## config.mk

```make
export PLATFORM = asap7
export DESIGN_NAME = word_splitter
export DESIGN_NICKNAME = d
export VERILOG_FILES = /design/src/rtl/word_pkg.sv /design/src/rtl/word_splitter.sv
export SDC_FILE = /design/constraint.sdc
export NUM_CORES = 1
export LEC_CHECK = 0
export BUFFER_PORTS_ARGS = -buffer_cell BUFx4_ASAP7_75t_R
export CAP_MARGIN = 20
export CORE_UTILIZATION = 30
export CORNER = WC
export CTS_CLUSTER_SIZE = 30
export DETAILED_ROUTE_END_ITERATION = 8
export PLACE_DENSITY = 0.51
export SETUP_SLACK_MARGIN = 5.0
export SLEW_MARGIN = 30
export SYNTH_ARGS = -nofsm -noshare
export SYNTH_HDL_FRONTEND = slang
export SYNTH_SLANG_ARGS = --single-unit
```

## constraint.sdc

```tcl
# times in ps, capacitances in fF
create_clock -name i_clk -period 1060 [get_ports i_clk]
set_input_delay 53 -clock i_clk [delete_from_list [all_inputs] [get_ports i_clk]]
set_output_delay 53 -clock i_clk [all_outputs]
set_load 1 [all_outputs]
```

## src/rtl/word_pkg.sv

```systemverilog
// ============================================================================
// Module      : word_pkg
// Description : Shared types and defaults for the half-word splitter.
// Revision    : 1.0
// ============================================================================
`default_nettype none

package word_pkg;

    localparam int TOTAL_WIDTH_DEFAULT = 128;

    typedef enum logic [1:0] {
        IDLE = 2'd0,
        LOW  = 2'd1,
        HIGH = 2'd2,
        FULL = 2'd3
    } split_state_t;

endpackage

`default_nettype wire

```

## src/rtl/word_splitter.sv

```systemverilog
// ============================================================================
// Module      : word_splitter
// Description : Emits each accepted word as two upper-aligned half-word beats,
//               or whole in one beat when tagged with the push flag.
// Revision    : 1.0
// ============================================================================
`default_nettype none

module word_splitter
    import word_pkg::*;
#(
    parameter int TOTAL_WIDTH = TOTAL_WIDTH_DEFAULT
) (
    input  logic                   i_clk,
    input  logic                   i_reset,
    input  logic                   i_valid,
    output logic                   o_ready,
    input  logic [TOTAL_WIDTH-1:0] i_word,
    input  logic                   i_push_flag,
    output logic                   o_valid,
    input  logic                   i_ready,
    output logic [TOTAL_WIDTH-1:0] o_word,
    output logic                   o_push_flag,
    output logic                   o_half,
    output logic [15:0]            o_word_cnt
);

    localparam int HALF = TOTAL_WIDTH / 2;

    split_state_t           r_state;
    split_state_t           w_next_state;
    logic [TOTAL_WIDTH-1:0] r_word;
    logic                   r_flag;
    logic [15:0]            r_cnt;

    logic w_beat_done;
    logic w_last_beat_done;
    logic w_accept;

    always_comb begin
        o_valid          = (r_state != IDLE);
        w_beat_done      = o_valid && i_ready;
        w_last_beat_done = w_beat_done && ((r_state == HIGH) || (r_state == FULL));
        o_ready          = i_reset && ((r_state == IDLE) || w_last_beat_done);
        w_accept         = i_valid && o_ready;
    end

    // A finishing word can hand over directly to the next one, so HIGH/FULL
    // share the accept branch with IDLE.
    always_comb begin
        w_next_state = r_state;
        case (r_state)
            IDLE: begin
                if (w_accept) w_next_state = i_push_flag ? FULL : LOW;
            end
            LOW: begin
                if (w_beat_done) w_next_state = HIGH;
            end
            HIGH, FULL: begin
                if (w_beat_done) begin
                    if (w_accept) w_next_state = i_push_flag ? FULL : LOW;
                    else          w_next_state = IDLE;
                end
            end
            default: w_next_state = IDLE;
        endcase
    end

    always_ff @(posedge i_clk or negedge i_reset) begin
        if (!i_reset) begin
            r_state <= IDLE;
            r_word  <= '0;
            r_flag  <= 1'b0;
            r_cnt   <= 16'd0;
        end else begin
            r_state <= w_next_state;
            if (w_accept) begin
                r_word <= i_word;
                r_flag <= i_push_flag;
            end
            if (w_last_beat_done) r_cnt <= r_cnt + 16'd1;
        end
    end

    always_comb begin
        o_word      = '0;
        o_half      = 1'b0;
        o_push_flag = 1'b0;
        case (r_state)
            LOW: begin
                o_word[TOTAL_WIDTH-1:HALF] = r_word[HALF-1:0];
            end
            HIGH: begin
                o_word[TOTAL_WIDTH-1:HALF] = r_word[TOTAL_WIDTH-1:HALF];
                o_half                     = 1'b1;
            end
            FULL: begin
                o_word      = r_word;
                o_push_flag = r_flag;
            end
            default: begin
                o_word = '0;
            end
        endcase
    end

    assign o_word_cnt = r_cnt;

endmodule

`default_nettype wire

```

==> summary.md <==
| Metric | Value |
|---|---|
| Status | completed |
| Crit. End Element | output port |
| Skew-Pair Late Insertion Delay | 126 ps |
| Reg2Reg Setup Slack | between 400 and 500 ps |
| Gate Count Post-Synth | between 800 and 900 |
| Per-cell routed wire length | 2.31 microns |
| DRC viols | 0 |
| Tightest Pin Transition | ~210 ps |
| Num rows | 72 |
| Final setup margin | 374 ps |
| CP max FO | 48 |
| Clock tree buffer depth | 2 |
| Number of port buffers | 280 |
| Worst setup slack after placement | 483 ps |
| Setup TNS | 0 ps |
| Syn avg cell area | between 0.1 and 0.15 sq um |
| Number of global-route vias before repair | 9398 |
| Clk root buf | BUFx4 |
| Maxcap violations | 0 |
| Area growth syn-to-layout | 44.5% |
| Die width | 21.7 microns |
| Initial Util | 30.4% |
| GR Overflow Total | 0 |
| RSZ-0062 raised after global routing | false |
| Layout cell share with drive strength beyond 1 | between 40% and 50% |
| M3 wire len | 1560 microns |
| Worst hold path depth | 4 |
| Reg-to-reg endpoint | r_word[8] |
| Hold Path Class | in -> reg |
| Global-route wire length before repair | 5330 microns |
| Register area share after synthesis | 47.9% |
| VDD IR max | 1.46 mV |
| DRT M2 WL | 1420 microns |
| Clock-pin slew on the worst setup and hold paths | 24 ps |
| Core box area | 382 sq um |
| Startpoint types | flip-flop |
| Mapped cell area | 116 sq um |
| Initial DRT Pass Iterations | 4 |
| Max layer used | M5 |
| DRT iter0 DRCs | between 200 and 250 |
| Hold_sp | i_word[96] |
| Yosys warns | 1 |
| Die ar. | 470 sq um |
| Post-CTS sizing | 0 |
| N_diodes | 0 |
| Layout Skew | 7.87 ps |
| Gr usage total | 8.85% |
| Crit Path Class | reg -> out |
| Pin count of the biggest net entering global routing | 90 |
| Yosys reg bits | around 150 |
| WP data required | slightly above 1000 ps |
| Rel. slew slack | 34.2% |
| Ports | ~280 |
| Final WL | 3450 microns |
| Number of vias per cell | 6.64 |
| Synth area leaders | DFFASRHQNx1 48%, AND4x1 11%, AO21x2 8.8% |
| DRT antenna net count | 0 |
| H-tree levels | 4 |
| Setup violations, final | 0 |
| Pleak | 1980 nW |
| Via count | 9923 |
| Period utilization | 64.7% |
| Clk sinks | 147 |
| Routability cong. | 0.548 |
| Num CTS Buffers | 17 |
| Fmax | 1.46 GHz |
| Pwr dens | 4300 mW/mm^2 |
| Hold Path End | r_word[96] |
| Critical R2R Launch | r_state[1] |
| CTS tree | done |
| Netlist cell types | 26 |
| Yosys top cell by area | DFFASRHQNx1 |
| Yosys top cell area share | 47.9% |
| Chip Height | 21.7 microns |
| Reg2Reg Depth | 6 |
| M4 WL post-DR | a little over 300 microns |
| Total power | 0.722 mW |
| Dpl hpwl | 2340 microns |
| Minimum clock period | 686 ps |
| Final nets | around 1500 |
| Hold Vio Cnt, Final | 0 |
| CP arrival | 633 ps |
| Max-slew violations | 0 |
==> power by group <==
| group | switching [mW] | leakage (nW) | total [mW] | internal (mW) |
|---|---|---|---|---|
| Clock | 0.0532 | 96.2 | 0.118 | 0.0646 |
| Sequential | 0.0618 | 341 | 0.273 | 0.211 |
| Combinational | 0.145 | 1540 | 0.331 | 0.184 |
==> cells by family (layout without fill, tap and decap cells) <==
| kind of cell | after synthesis | in the layout | synth area share [%] |
|---|---|---|---|
| AOI/OAI and AO/OA | 200 | 200 | 19.7 |
| and+or+nand+nor | 223 | 223 | 18.8 |
| buffers and inverters | 228 | 620 | 11.7 |
| other | 1 | 147 | 0.0376 |
| xor gates and xnor gates | 13 | 13 | 1.86 |
| DFF | 147 | 147 | 47.9 |
==> worst max-delay path by stage <==
stage,from,to
after floorplan,o_word_cnt[1],o_word_cnt[11]
final,r_state[1],o_word[54]
after CTS,r_state[1],o_word[35]
after global routing,r_state[1],o_word[38]
after global placement,r_state[1],r_word[8]
after detailed placement,r_state[1],r_word[76]
==> synthesized netlist by cell type <==
cell	instances
INVx1	148
AND4x1	129
OAI22x1	64
TIEHIx1	1
BUFx2	55
DFFASRHQNx1	147
BUFx12f	1
AND5x1	1
OA22x2	1
NOR2x1	65
NAND3x2	1
BUFx3	11
AND2x2	5
OR4x1	5
XNOR2x2	8
OR3x1	8
BUFx6f	13
NAND2x1	2
OR5x1	2
OR2x2	4
NAND2x2	1
OAI21x1	4
AO32x1	1
AO21x2	100
AO21x1	30
XNOR2x1	5
==> placed cells by master, fill, tap and decap left out, drive strengths merged <==
master and instances:
AO32 1, AND4 129, OR3 8, DFFASRHQN 147
NAND2 3, OA22 1, NAND3 1, OR4 5
XNOR2 13, OR5 2, NOR2 65, BUF 461
OAI22 64, AND2 5, INV 159, OAI21 4
OR2 4, AND5 1, AO21 130, TIEHI 147
==> timing repair <==
action / 4_1_cts / 5_1_grt
hold buffers: 132 / 0
setup buffers: 0 / 0
hold endpoints to repair: 154 / 0
==> state kept, by name, indices dropped and copies added (netlist names) <==
signal,count
r_state,2
r_flag,1
o_word_cnt,16
r_word,128
==> metal layers <==
layer | up-vias | global-route usage (%)
M7 | - | 0
M6 | 0 | 0
M5 | 0 | 3.22
M4 | 165 | 3.26
M3 | 626 | 16.2
M2 | 5467 | 21.1
M1 | 3665 | -
==> metrics by stage <==
stage / instances / hold WS (ps) / instance area, sq um / utilization [%]
after CTS: 1486 / 5.84 / 166 / 43.3
after global placement: 1316 / 61.4 / 150 / 39.2
after detailed placement: 1322 / 61.0 / 151 / 39.5
after floorplan: 958 / 24.8 / 123 / -
final: 1494 / 13.8 / 168 / 44.0
after global routing: 1494 / 3.52 / 168 / 44.0
==> critical path, stage by stage, from the launching register on <==
cell and delay, ps:
DFFASRHQNx1 126, OR2x2 119, BUFx5 139, NOR2x1 44, BUFx4 52
==> area by class of cell <==
| cell class | instances | area (sq um) |
|---|---|---|
| clock inverters | 11 | 0.933 |
| repair buffers | 440 | 43.3 |
| well taps | 144 | 4.20 |
| inverters | 148 | 6.47 |
| fillers | 2005 | 214 |
| multi-input cells | 436 | 46.9 |
| clock buffers | 21 | 3.99 |
| flip-flops and latches | 147 | 55.7 |
| tie cells | 147 | 6.43 |
No activity file was read; power rests on OpenSTA's default activity.
